[src/rtl/pe_feeder.sv]
// Feeds a PE column array: loads a 3-row kernel, then streams pixels through a
// staggered shift register with per-row enables, and finally flushes it with zeros.
module pe_feeder #(
  parameter int IMG_ROW    = 13,
  parameter int WEIGHT_ROW = 3,
  parameter int N_COL      = 16
) (
  input  logic                    clk,
  input  logic                    reset,
  input  logic                    go,
  input  logic [2:0]              channel_cfg,
  input  logic                    in_valid,
  output logic                    in_ready,
  input  logic [7:0]              in_data,
  output logic [IMG_ROW-1:0]      start,
  output logic [IMG_ROW*8-1:0]    img,
  output logic [WEIGHT_ROW*8-1:0] weight_top,
  output logic [WEIGHT_ROW*8-1:0] weight_mid,
  output logic [WEIGHT_ROW*8-1:0] weight_bottom,
  output logic [2:0]              channel_packed,
  output logic                    shift_en,
  output logic                    busy,
  output logic                    done
);

  localparam int PIX_W  = $clog2(N_COL + 1);
  localparam int DRN_W  = (IMG_ROW > 2) ? $clog2(IMG_ROW) : 1;
  localparam int LANE_W = (WEIGHT_ROW > 1) ? $clog2(WEIGHT_ROW) : 1;

  typedef enum logic [2:0] {IDLE, LOAD_W, STREAM, DRAIN, FIN} state_t;

  state_t             state_q, state_d;
  logic [1:0]         row_q;
  logic [LANE_W-1:0]  lane_q;
  logic [PIX_W-1:0]   pix_q;
  logic [DRN_W-1:0]   drn_q;

  logic last_w, last_pix, last_drn;
  assign last_w   = (row_q == 2'd2) && (lane_q == LANE_W'(WEIGHT_ROW - 1));
  assign last_pix = (pix_q == PIX_W'(N_COL - 1));
  assign last_drn = (drn_q == DRN_W'(IMG_ROW - 2));

  always_ff @(posedge clk or negedge reset) begin
    if (!reset) state_q <= IDLE;
    else        state_q <= state_d;
  end

  // NOTE: every output and next-state gets a default first so no path leaves it
  // unassigned; otherwise synthesis infers latches.
  always_comb begin
    state_d  = state_q;
    in_ready = 1'b0;
    shift_en = 1'b0;
    busy     = (state_q != IDLE);
    done     = 1'b0;
    case (state_q)
      IDLE:   if (go) state_d = LOAD_W;
      LOAD_W: begin
        in_ready = 1'b1;
        if (in_valid && last_w) state_d = STREAM;
      end
      STREAM: begin
        in_ready = 1'b1;
        shift_en = in_valid;
        if (in_valid && last_pix) state_d = DRAIN;
      end
      DRAIN: begin
        shift_en = 1'b1;
        if (last_drn) state_d = FIN;
      end
      FIN: begin
        done    = 1'b1;
        state_d = IDLE;
      end
      default: state_d = IDLE;
    endcase
  end

  // NOTE: sequential state uses non-blocking assignments so every register
  // samples pre-edge values regardless of statement order.
  always_ff @(posedge clk or negedge reset) begin
    if (!reset) begin
      start          <= '0;
      img            <= '0;
      weight_top     <= '0;
      weight_mid     <= '0;
      weight_bottom  <= '0;
      channel_packed <= '0;
      row_q          <= '0;
      lane_q         <= '0;
      pix_q          <= '0;
      drn_q          <= '0;
    end else begin
      case (state_q)
        IDLE: if (go) begin
          channel_packed <= channel_cfg;
          start          <= '0;
          img            <= '0;
          row_q          <= '0;
          lane_q         <= '0;
          pix_q          <= '0;
          drn_q          <= '0;
        end
        LOAD_W: if (in_valid) begin
          case (row_q)
            2'd0:    weight_top[{lane_q, 3'b000} +: 8]    <= in_data;
            2'd1:    weight_mid[{lane_q, 3'b000} +: 8]    <= in_data;
            default: weight_bottom[{lane_q, 3'b000} +: 8] <= in_data;
          endcase
          if (lane_q == LANE_W'(WEIGHT_ROW - 1)) begin
            lane_q <= '0;
            row_q  <= row_q + 2'd1;
          end else begin
            lane_q <= lane_q + LANE_W'(1);
          end
        end
        STREAM: if (in_valid) begin
          img   <= {img[IMG_ROW*8-9:0], in_data};
          start <= {start[IMG_ROW-2:0], 1'b1};
          pix_q <= pix_q + PIX_W'(1);
        end
        DRAIN: begin
          img   <= {img[IMG_ROW*8-9:0], 8'h00};
          start <= '1;
          drn_q <= drn_q + DRN_W'(1);
        end
        FIN: start <= '0;
        default: ;
      endcase
    end
  end

endmodule

[config.mk]
export PLATFORM = ihp-sg13g2
export DESIGN_NAME = pe_feeder
export DESIGN_NICKNAME = d
export VERILOG_FILES = /design/src/rtl/pe_feeder.sv
export SDC_FILE = /design/constraint.sdc
export NUM_CORES = 1
export LEC_CHECK = 0
export ABC_CLOCK_PERIOD_IN_PS = 1600
export BUFFER_PORTS_ARGS = -buffer_cell sg13g2_buf_1
export CAP_MARGIN = 20
export CORE_MARGIN = 22
export CORE_UTILIZATION = 54
export DETAILED_ROUTE_END_ITERATION = 8
export PLACE_DENSITY = 0.82
export SETUP_SLACK_MARGIN = 0.15
export SLEW_MARGIN = 20
export SYNTH_ARGS = -nofsm -noshare
export SYNTH_HDL_FRONTEND = slang
export SYNTH_SLANG_ARGS = --single-unit
export TNS_END_PERCENT = 1
[constraint.sdc]
create_clock -name clk -period 1.6 [get_ports clk]
set_input_delay 0.08 -clock clk [delete_from_list [all_inputs] [get_ports clk]]
set_output_delay 0.08 -clock clk [all_outputs]
set_load 0.005 [all_outputs]
**Yosys cells after proc, flatten, opt, wreduce, memory -nomap -nowiden**

Index checks and enable logic that the tools add are counted.

- Output and inout port bits: 196
- Word-level logic and storage cells: 88
- Input bits: 15
- Register bits after elaboration: 208

- Add/sub/neg operators: 5
- Bitwise gates (word level): 1
- Shift operators: 2
- Mux-type cells: 29
- Equal/unequal tests: 16
- Reduce and logical (&&, ||, !) cells: 24

Operators with widths:

| operator | number |
|---|---|
| $pmux 104 s3 | 1 |
| $mux 104 | 2 |
| $bwmux 24 | 3 |
| $pmux 13 s4 | 1 |
| $mux 13 | 2 |
| $shift 8x7->24 const A | 1 |
| $shiftx 8x7->24 | 1 |
| $reduce_and 3->1 | 7 |
| $ne 2x2->1 const B | 7 |
| $mux 3 | 4 |
| $pmux 3 s4 | 1 |
| $mux 2 | 5 |
| $mux 5 | 2 |
| $pmux 5 s2 | 1 |
| $pmux 2 s2 | 2 |
| $pmux 4 s2 | 1 |
| $reduce_and 4->1 | 2 |
| $neg 5->7 | 1 |
| $eq 3x2->1 const B | 2 |
| $reduce_bool 2->1 | 3 |
| $reduce_bool 3->1 | 2 |
| $add 5x1->5 const B | 1 |
| $eq 5x4->1 const B | 1 |
| $add 2x1->2 const B | 2 |
| other kinds (16) | 22 |

**Depth between registers and ports, before layout**

Gate-level depths: netlist of the first run.

- Word-level depth: 5
- Depth in mapped cells: 8
- Depth with buffers taken out: 4

**Least setup slack after synthesis of the first run**

Ideal clock, no wire load.

- Path type: flip-flop to flip-flop
- From: register state_q[1]
- To: register weight_mid[0]
- Required time: 1478 ps
- Setup slack: 513 ps
- Arrival time: 965 ps
- Path buffers: 3
- Cell stages (with the launch flop): 8
- Path through: dfrbpq_1 > buf_8 > nor2_2 > nand3_1 > buf_4 > nor4_2 > buf_4 > mux2_1

- Cells in the longest elaborated chain, start to end: 2

RTL lines:

| item | line | RTL |
|---|---|---|
| start: declaration | 32 | `state_t state_q, state_d;` |
| start signal: assignment | 45 | `else state_q <= state_d;` |
| $eq 3x1->1 | 94 | `case (state_q)` |
| $reduce_and 3->1 (no line) | -- |  |
| end signal: indexed assignment | 107 | `2'd1: weight_mid[{lane_q, 3'b000} +: 8] <= in_data;` |
| end: declaration | 18 | `output logic [WEIGHT_ROW*8-1:0] weight_mid,` |

Every way passes these cells.
A chain may end at the register's enable or synchronous reset.

**Worst setup path in the final report of the first run**

- From: register state_q[0]
- To: register weight_mid[21]

Same word-level chain as after synthesis.

==> flow_summary.ini, run 1 <==
[run_status]
outcome = completed

[clocking]
cts_buffer_depth = 3
cts_tree = done
clk_pin_slew_worst_paths_ps = 30
clk_latency_ps = 290
numCtsBuffers = 31
cts_num_sinks = 208
cts_root_buffer = buf_8
htreeDepth = 2

[yosys]
synthTopCellsByArea = dfrbpq_1 (64%), mux2_1 (10%), o21ai_1 (7.4%)
ys_seq_elements = 208
synthesis.nets = 809
yosysSeqAreaShare_pct = 64.5
yosysUniqueCellTypes = 29
ys.warnings.count = 1
syn_inst = 794
syn_area_mm2 = 0.0158
synth.top_cell.area_share_pct = 64.5
synth_top_cell_by_area = dfrbpq_1
syn_area_per_cell_um2 = 19.9

[worst_hold_path]
holdCritStartpoint = in_data[5]
hold_path.class = input pin to register
hold_end = weight_top[21]
min_path_cells = 2

[detailed_routing]
drt_pre_antenna_iters = 4
wl_per_cell_um = 30.3
drt-initial-drc-count = 332
vias = 6536
ant_nets = 0
routed_wl_um = 33300
drc = 0
vias_per_cell = 5.95

[critical_path]
critical_path_required_ps = 1770
cp-startpoint = state_q[0]
crit_top_cell = buf_1
worst_r2r_endpoint = weight_mid[21]
endpoint_kind = register
path_cells = buf_1 -> nand3_1 -> buf_1 -> nor3_2 -> mux2_1
path_buf_inv = 2
crit_family = simple AND/OR/NAND/NOR gates
slowest_stage = nor3_2
worstPathArrival_ps = 1620
reg2reg_depth = 5
critical_path.max_stage_delay_ps = 360
cp_max_fo = 8
rrSetupSlack_ps = 150
r2r-start = state_q[0]
cp-start-kind = register
path_class = register to register

[timing]
finalHoldViolCount = 0
report.final.slew_viol_count = 0
fin_ws_ps = 152
drv_fanout = 0
setup-tns-final_ps = 0
rsz0062_at_grt = true
fin_skew_ps = 5.38
setup_violations = 0
period_needed_ps = 1450
fin_crit_sh_pct = 90.5
worst_slew_pin_slew_ps = 377
relSlewSlack_pct = 84.9
clock.fmax_ghz = 0.691

[global_routing]
grt_pass1_vias = 6690
grt_overflow = 0
grt_pass1_wl_um = 48900
grt_usage_pct = 9.40
antenna_found_initial = 0
grt_max_degree = 9

[cells_and_area]
drive_gt1_share_pct = 5.83
fin_nets = 1113
antenna_cells = 0
syn_to_final_growth_pct = 21.2

[die]
die_x_um = 215
rows = 45
dieArea_mm2 = 0.0463
start_util_pct = 54.4
pin_count = 211
taps = 0
core_region_area_mm2 = 0.0291
die_y_um = 215

[power]
p_leak_nw = 751
power_density_mw_per_mm2 = 1040
ir_drop_mv = 16.0

[run]
cap_violations = 0

[place]
gp_congestion = 0.561
dp.final_hpwl_um = 26200
pre_cts_slack_ps = 197
portBuffers = 210
## sequential cells by signal, indices dropped and copies added, names as in the netlist
signal and count:
img 104, weight_bottom 24, weight_mid 24, weight_top 24, start 13, pix_q 5
drn_q 4, channel_packed 3, state_q 3, lane_q 2, row_q 2
## through the flow
step	instances	total power, W	util, %	instance area, um^2	hold slack (ps)
after CTS	1098	0.0200	65.9	19200	1.70
after floorplan	794	0.0135	-	15800	177
after global routing	1098	0.0208	65.9	19200	3.74
after global placement	1059	0.0156	60.8	17700	269
final	1098	0.0199	65.9	19200	20.1
after detailed placement	1059	0.0158	60.8	17700	274
## power breakdown
| part | total [W] | switching [W] | internal [W] |
|---|---|---|---|
| combinational | 0.00455 | 0.00255 | 0.00200 |
| clock | 0.00416 | 0.00141 | 0.00276 |
| sequential | 0.0112 | 0.00104 | 0.0101 |
| total | 0.0199 | 0.00500 | 0.0149 |
## cells in the final DEF, fill, tap and decap left out, types with 7 or more instances in the layout
cell / netlist / routed
buf_1: 19 / 302
dfrbpq_1: 208 / 208
o21ai_1: 129 / 129
inv_1: 122 / 122
nand2_1: 106 / 106
mux2_1: 90 / 90
buf_16: 0 / 28
buf_2: 29 / 17
nor2_1: 13 / 13
nor3_1: 12 / 12
and2_1: 11 / 11
a22oi_1: 9 / 9
buf_8: 1 / 7
## Yosys cell counts
master      n
dfrbpq_1  208
o21ai_1   129
inv_1     122
nand2_1   106
mux2_1     90
buf_2      29
buf_1      19
nor2_1     13
nor3_1     12
and2_1     11
a22oi_1     9
buf_4       8
nand2b_1    6
nand3_1     6
a21oi_1     5
nor3_2      3
nor4_2      3
nand3b_1    2
or2_1       2
xnor2_1     2
a21o_1      1
a21oi_2     1
and3_1      1
and4_1      1
buf_8       1
nand4_1     1
nor2_2      1
nor2b_1     1
or3_1       1
## worst reg2reg max path: stages (launching register included)
cell and delay, ps:
dfrbpq_1 270, buf_1 160, nand3_1 110, buf_1 190, nor3_2 360, mux2_1 240
## layout make-up
cell class	count	area [um^2]
Timing Repair Buffer	328	2500
Sequential cell	208	10200
Clock buffer	33	1390
Inverter	122	664
Multi-Input combinational cell	407	4420
Fill cell	1337	9900
## worst max path at each step
stage	to	slack (ps)	depth (start not counted)
global placement	img[76]	260	6
CTS	weight_top[8]	180	6
floorplan	weight_mid[0]	510	7
global route	shift_en	80	6
detailed placement	weight_top[14]	200	6
finish	weight_mid[21]	150	5
## kinds of logic after synthesis
| group | count (synthesis) | synth area share [%] |
|---|---|---|
| flops | 208 | 64.5 |
| buf+inv | 179 | 7.62 |
| compound gates | 145 | 8.48 |
| xor+xnor | 2 | 0.184 |
| mux | 90 | 10.3 |
| simple gates | 170 | 8.92 |
## per-layer routing
metal / track usage [%] / up-vias / routed length [um]
Metal1: - / 3329 / -
Metal2: 23.2 / 3065 / 17200
Metal3: 15.0 / 142 / 15200
Metal4: 0.362 / 0 / 978
Metal5: 0 / - / 0
## repair_timing
item | CTS | global route
hold buffers | 4 | 0
hold endpoints to repair | 5 | 0
setup buffers | 2 | 0
gates resized for setup | 0 | 4
pin swaps | 1 | 0
setup endpoints to repair | 1 | 107
gates cloned | 0 | 0
Power figures use the tool's default switching activity.
==> inputs of run 2 (changes only) <==
--- a/config.mk
+++ b/config.mk
@@ -9,9 +9,9 @@
 export BUFFER_PORTS_ARGS = -buffer_cell sg13g2_buf_1
 export CAP_MARGIN = 20
 export CORE_MARGIN = 22
-export CORE_UTILIZATION = 54
+export CORE_UTILIZATION = 45
 export DETAILED_ROUTE_END_ITERATION = 8
-export PLACE_DENSITY = 0.82
+export PLACE_DENSITY = 0.7
 export SETUP_SLACK_MARGIN = 0.15
 export SLEW_MARGIN = 20
 export SYNTH_ARGS = -nofsm -noshare
==> run 2 against run 1 <==
Setup slack improved by 23 ps. Largest power group unchanged. Largest cell class unchanged. Clock-buffer cell count unchanged. Via count decreased by 3.4%. Non-clock buffer count decreased by 2.
==> flow_summary.ini, run 2 (synthesis results as in run 1) <==
[detailed_routing]
wl_metal4_um = 981
drt_pre_antenna_iters = 4
drc = 0
routed_wl_um = 33500
vias = 6314
ant_nets = 0
wl_metal2_um = 17000
drt-initial-drc-count = 245
wl_per_cell_um = 30.5
vias_per_cell = 5.76
dr_wl_metal3_um = 15500

[timing]
finalHoldViolCount = 0
drv_fanout = 0
setup-tns-final_ps = 0
clock.fmax_ghz = 0.702
report.final.slew_viol_count = 0
fin_skew_ps = 14.1
rsz0062_at_grt = true
fin_crit_sh_pct = 89.1
relSlewSlack_pct = 85.2
worst_slew_pin_slew_ps = 372
setup_violations = 0
period_needed_ps = 1430

[cells_and_area]
layout.cells.most_common = buf_1
nFillCells = 1817
fin_cells = 1096
layout_common_cells = buf_1 (291), dfrbpq_1 (208), o21ai_1 (129), inv_1 (121), nand2_1 (106)
drive_gt1_share_pct = 6.57
antenna_cells = 0
largest_reg_flops = 104
regMostFlops = img
syn_to_final_growth_pct = 21.7
fin_nets = 1111

[critical_path]
critical_path_required_ps = 1780
endpoint_kind = register
crit_end = weight_mid[5]
crit_top_cell = buf_1
cp_num_cells = 6
cp-start-kind = register
critical_path.max_stage_delay_ps = 240
cp_max_fo = 8
slowest_stage = dfrbpq_1
rrSetupSlack_ps = 170
path_cells = nor2_2 -> nand3_1 -> buf_1 -> nor4_2 -> buf_1 -> mux2_1
crit_family = buffers and inverters
path_class = register to register
cp-startpoint = state_q[2]
reg2reg_depth = 6
r2r-start = state_q[2]
path_buf_inv = 2
worst_r2r_endpoint = weight_mid[5]
worstPathArrival_ps = 1600

[clocking]
cts_tree = done
clk_latency_ps = 300
htreeDepth = 2
cts_root_buffer = buf_8
cts_buffer_depth = 3
clk_pin_slew_worst_paths_ps = 30
cts_num_sinks = 208
numCtsBuffers = 31

[power]
ir_drop_mv = 16.9
p_leak_nw = 1090
power_density_mw_per_mm2 = 1040

[place]
portBuffers = 210
dp_cells = 1054
dp.final_hpwl_um = 26200
gp_congestion = 0.583

[global_routing]
grt_max_degree = 9
grt_pass1_wl_um = 50800
antenna_found_initial = 0
grt_pass1_vias = 6792
grt_overflow = 0
grt_usage_pct = 8.23

[die]
pin_count = 211
die_y_um = 231
dieArea_mm2 = 0.0536
core_region_area_mm2 = 0.0347
taps = 0
rows = 49
start_util_pct = 45.6
die_x_um = 231

[worst_hold_path]
hold_path.class = input pin to register
min_path_cells = 2

[run_status]
outcome = completed

[run]
cap_violations = 0
run 2: cell count changes in the layout (fill, tap and decap cells not counted), sizes merged:
cell,before,now
dlygate4sd3,4,6
buf,357,353
run 2: area by class of cell:
cell class                      count  area (um^2)  share of cell area [%]
Clock buffer                       33         1390                    7.21
Inverter                          122          666                    3.46
Multi-Input combinational cell    407         4420                    23.0
Sequential cell                   208        10200                    53.0
Timing Repair Buffer              326         2580                    13.4
run 2: worst min-delay path by stage:
stage	startpoint	endpoint	slack (ps)
2_1_floorplan	reset	channel_packed[0]	180
6_report	in_data[1]	weight_mid[9]	40
5_1_grt	in_data[1]	weight_bottom[1]	30
4_1_cts	in_data[1]	weight_bottom[1]	20
3_3_place_gp	channel_cfg[1]	channel_packed[1]	270
3_5_place_dp	channel_cfg[0]	channel_packed[0]	270
run 2: what timing repair did:
action | 4_1_cts | 5_1_grt
resized for setup | 2 | 2
setup buffers | 2 | 1
setup endpoints to repair | 1 | 68
pin swaps | 0 | 1
hold buffers | 6 | 0
endpoints found under the hold margin | 6 | 0
run 2: report_power, final:
| part | switching (W) | internal (W) | total [W] |
|---|---|---|---|
| Sequential | 0.00103 | 0.0101 | 0.0112 |
| Combinational | 0.00256 | 0.00206 | 0.00463 |
| Clock | 0.00144 | 0.00275 | 0.00419 |
run 2: per-stage QoR:
| step | area [um^2] | hold WS [ps] | utilization (%) | setup WS (ps) | total power [W] |
|---|---|---|---|---|---|
| after floorplan | 15800 | 177 | - | 513 | 0.0135 |
| after detailed placement | 17700 | 272 | 51.1 | 212 | 0.0159 |
| after CTS | 19200 | 19.0 | 55.4 | 180 | 0.0201 |
| after global routing | 19200 | 33.5 | 55.5 | 86.0 | 0.0210 |
| after global placement | 17700 | 271 | 51.1 | 242 | 0.0158 |
| final | 19200 | 41.1 | 55.5 | 175 | 0.0200 |
run 2: routing by layer:
| layer | vias to the layer above | part of all wire (%) | track usage (%) |
|---|---|---|---|
| Metal4 | 0 | 2.9 | 0.497 |
| Metal2 | 2891 | 51 | 19.7 |
| Metal3 | 92 | 46 | 13.5 |
| Metal5 | - | 0 | 0 |
| Metal1 | 3331 | - | - |
==> inputs of run 3 (changes only) <==
--- a/config.mk
+++ b/config.mk
@@ -8,12 +8,14 @@
 export ABC_CLOCK_PERIOD_IN_PS = 1600
 export BUFFER_PORTS_ARGS = -buffer_cell sg13g2_buf_1
 export CAP_MARGIN = 20
+export CELL_PAD_IN_SITES_DETAIL_PLACEMENT = 2
+export CELL_PAD_IN_SITES_GLOBAL_PLACEMENT = 2
 export CORE_MARGIN = 22
-export CORE_UTILIZATION = 45
+export CORE_UTILIZATION = 37
 export DETAILED_ROUTE_END_ITERATION = 8
-export PLACE_DENSITY = 0.7
+export PLACE_DENSITY_LB_ADDON = 0.1
+export RECOVER_POWER = 100
 export SETUP_SLACK_MARGIN = 0.15
-export SLEW_MARGIN = 20
 export SYNTH_ARGS = -nofsm -noshare
 export SYNTH_HDL_FRONTEND = slang
 export SYNTH_SLANG_ARGS = --single-unit
==> run 3 against run 2 <==
Critical path depth stayed put. Largest cell class unchanged. First-iteration DRC count is 6.5% lower. Combinational power is 2% lower. Hold slack better by 29 ps. Global-route usage is 0.41 points lower. Largest power group unchanged. Sequential share of layout area is 0.54 points higher. Power is 0.17% lower. Setup slack worse by 17 ps.
==> flow_summary.ini, run 3 (synthesis results as in run 1) <==
[detailed_routing]
drt-initial-drc-count = 229
ant_nets = 0
vias_per_cell = 5.74
vias = 6299
routed_wl_um = 37500
drt_pre_antenna_iters = 6
wl_per_cell_um = 34.2
drc = 0

[critical_path]
r2r-start = state_q[1]
endpoint_kind = register
cp-start-kind = register
crit_end = weight_mid[4]
critical_path_required_ps = 1780
cp_max_fo = 8
worstPathArrival_ps = 1620
reg2reg_depth = 6
cp-startpoint = state_q[1]
rrSetupSlack_ps = 160
worst_r2r_endpoint = weight_mid[4]
path_class = register to register

[cells_and_area]
antenna_cells = 0
fin_nets = 1112
layout_common_cells = buf_1 (320), dfrbpq_1 (208), o21ai_1 (129), inv_1 (122), nand2_1 (106)
syn_to_final_growth_pct = 20.5
layout.cells.most_common = buf_1
fin_cells = 1097
regMostFlops = img
largest_reg_flops = 104
drive_gt1_share_pct = 3.46
nFillCells = 2649

[timing]
setup_violations = 0
finalHoldViolCount = 0
drv_fanout = 0
fin_crit_sh_pct = 90.1
relSlewSlack_pct = 86.2
worst_slew_pin_slew_ps = 347
clock.fmax_ghz = 0.693
fin_ws_ps = 158
rsz0062_at_grt = true
period_needed_ps = 1440
fin_skew_ps = 10.9
setup-tns-final_ps = 0
report.final.slew_viol_count = 0

[clocking]
cts_tree = done
clk_latency_ps = 300
cts_root_buffer = buf_8
clk_pin_slew_worst_paths_ps = 30
cts_num_sinks = 208
htreeDepth = 2
cts_buffer_depth = 3
numCtsBuffers = 31

[die]
die_y_um = 251
start_util_pct = 37.5
rows = 54
core_region_area_mm2 = 0.0421
dieArea_mm2 = 0.0628
pin_count = 211
die_x_um = 251
taps = 0

[global_routing]
grt_overflow = 0
grt_pass1_vias = 7093
grt_max_degree = 9
antenna_found_initial = 0
grt_pass1_wl_um = 55700
grt_usage_pct = 7.82

[worst_hold_path]
min_path_cells = 2
hold_path.class = input pin to register

[power]
total_power_w = 0.0200
p_int_w = 0.0149
power_density_mw_per_mm2 = 1050
p_comb_share_pct = 22.8
switching_share_pct = 25.6
power_frac_clock_pct = 21.2
p_leak_nw = 1530
power_switching_w = 0.00510
ir_drop_mv = 15.2
pwr-share-seq_pct = 56.0

[run_status]
outcome = completed

[place]
dp_cells = 1058
dp.final_hpwl_um = 29200
portBuffers = 210
gp_congestion = 0.542
pre_cts_slack_ps = 170

[run]
cap_violations = 0
## run 3: cell types whose count changed in the layout (fill, tap and decap cells not counted), moves of 3 or more
| cell | before | now |
|---|---|---|
| buf_1 | 291 | 320 |
| buf_8 | 11 | 6 |
| nor4_1 | 0 | 3 |
| buf_2 | 20 | 1 |
| nor4_2 | 3 | 0 |
| buf_4 | 3 | 0 |
## run 3: timing repair
item                                    4_1_cts  5_1_grt
setup buffers                                 0        1
endpoints found under the setup margin        0       73
hold buffers                                  5        0
resized for setup                             0        1
endpoints found under the hold margin         7        0
## run 3: stage by stage
step | utilization (%) | cell area (um^2) | hold WS (ps)
3_3_place_gp | 42.0 | 17700 | 277
3_5_place_dp | 42.0 | 17700 | 278
2_1_floorplan | - | 15800 | 177
5_1_grt | 45.2 | 19000 | 56.2
6_report | 45.2 | 19000 | 69.8
4_1_cts | 45.5 | 19200 | 49.1
## run 3: per-layer routing
| metal | routed length [um] | vias to the layer above | GRT usage, % |
|---|---|---|---|
| Metal1 | - | 3333 | - |
| Metal2 | 20800 | 2942 | 19.7 |
| Metal3 | 16700 | 24 | 12.3 |
| Metal4 | 72 | 0 | 0 |
| Metal5 | 0 | - | 0 |
## run 3: final cells by class
type | instances | area (um^2) | share of cell area, %
Multi-Input combinational cell | 407 | 4370 | 22.9
Inverter | 122 | 664 | 3.49
Clock buffer | 33 | 1390 | 7.29
Sequential cell | 208 | 10200 | 53.5
Timing Repair Buffer | 327 | 2440 | 12.8
## run 3: how the worst min path moves through the flow
stage	start	to
final	in_data[6]	weight_top[22]
after global routing	in_data[6]	weight_top[22]
after CTS	in_data[6]	weight_mid[22]
after detailed placement	channel_cfg[2]	channel_packed[2]
after global placement	channel_cfg[1]	channel_packed[1]
after floorplan	reset	channel_packed[0]
## run 3: worst max-delay path: stages (launching register included)
cell and delay (ps):
dfrbpq_1 240, nor2_2 160, nand3_1 100, buf_1 170, nor4_1 180, buf_1 260
mux2_1 220
## run 3: power groups by stage
| stage | clock network [W] | registers (W) | logic [W] |
|---|---|---|---|
| after floorplan | 0 | 0.0109 | 0.00252 |
| after global placement | 0 | 0.0113 | 0.00460 |
| after detailed placement | 0 | 0.0113 | 0.00474 |
| after CTS | 0.00430 | 0.0112 | 0.00476 |
| after global routing | 0.00448 | 0.0114 | 0.00515 |
| final | 0.00424 | 0.0112 | 0.00454 |
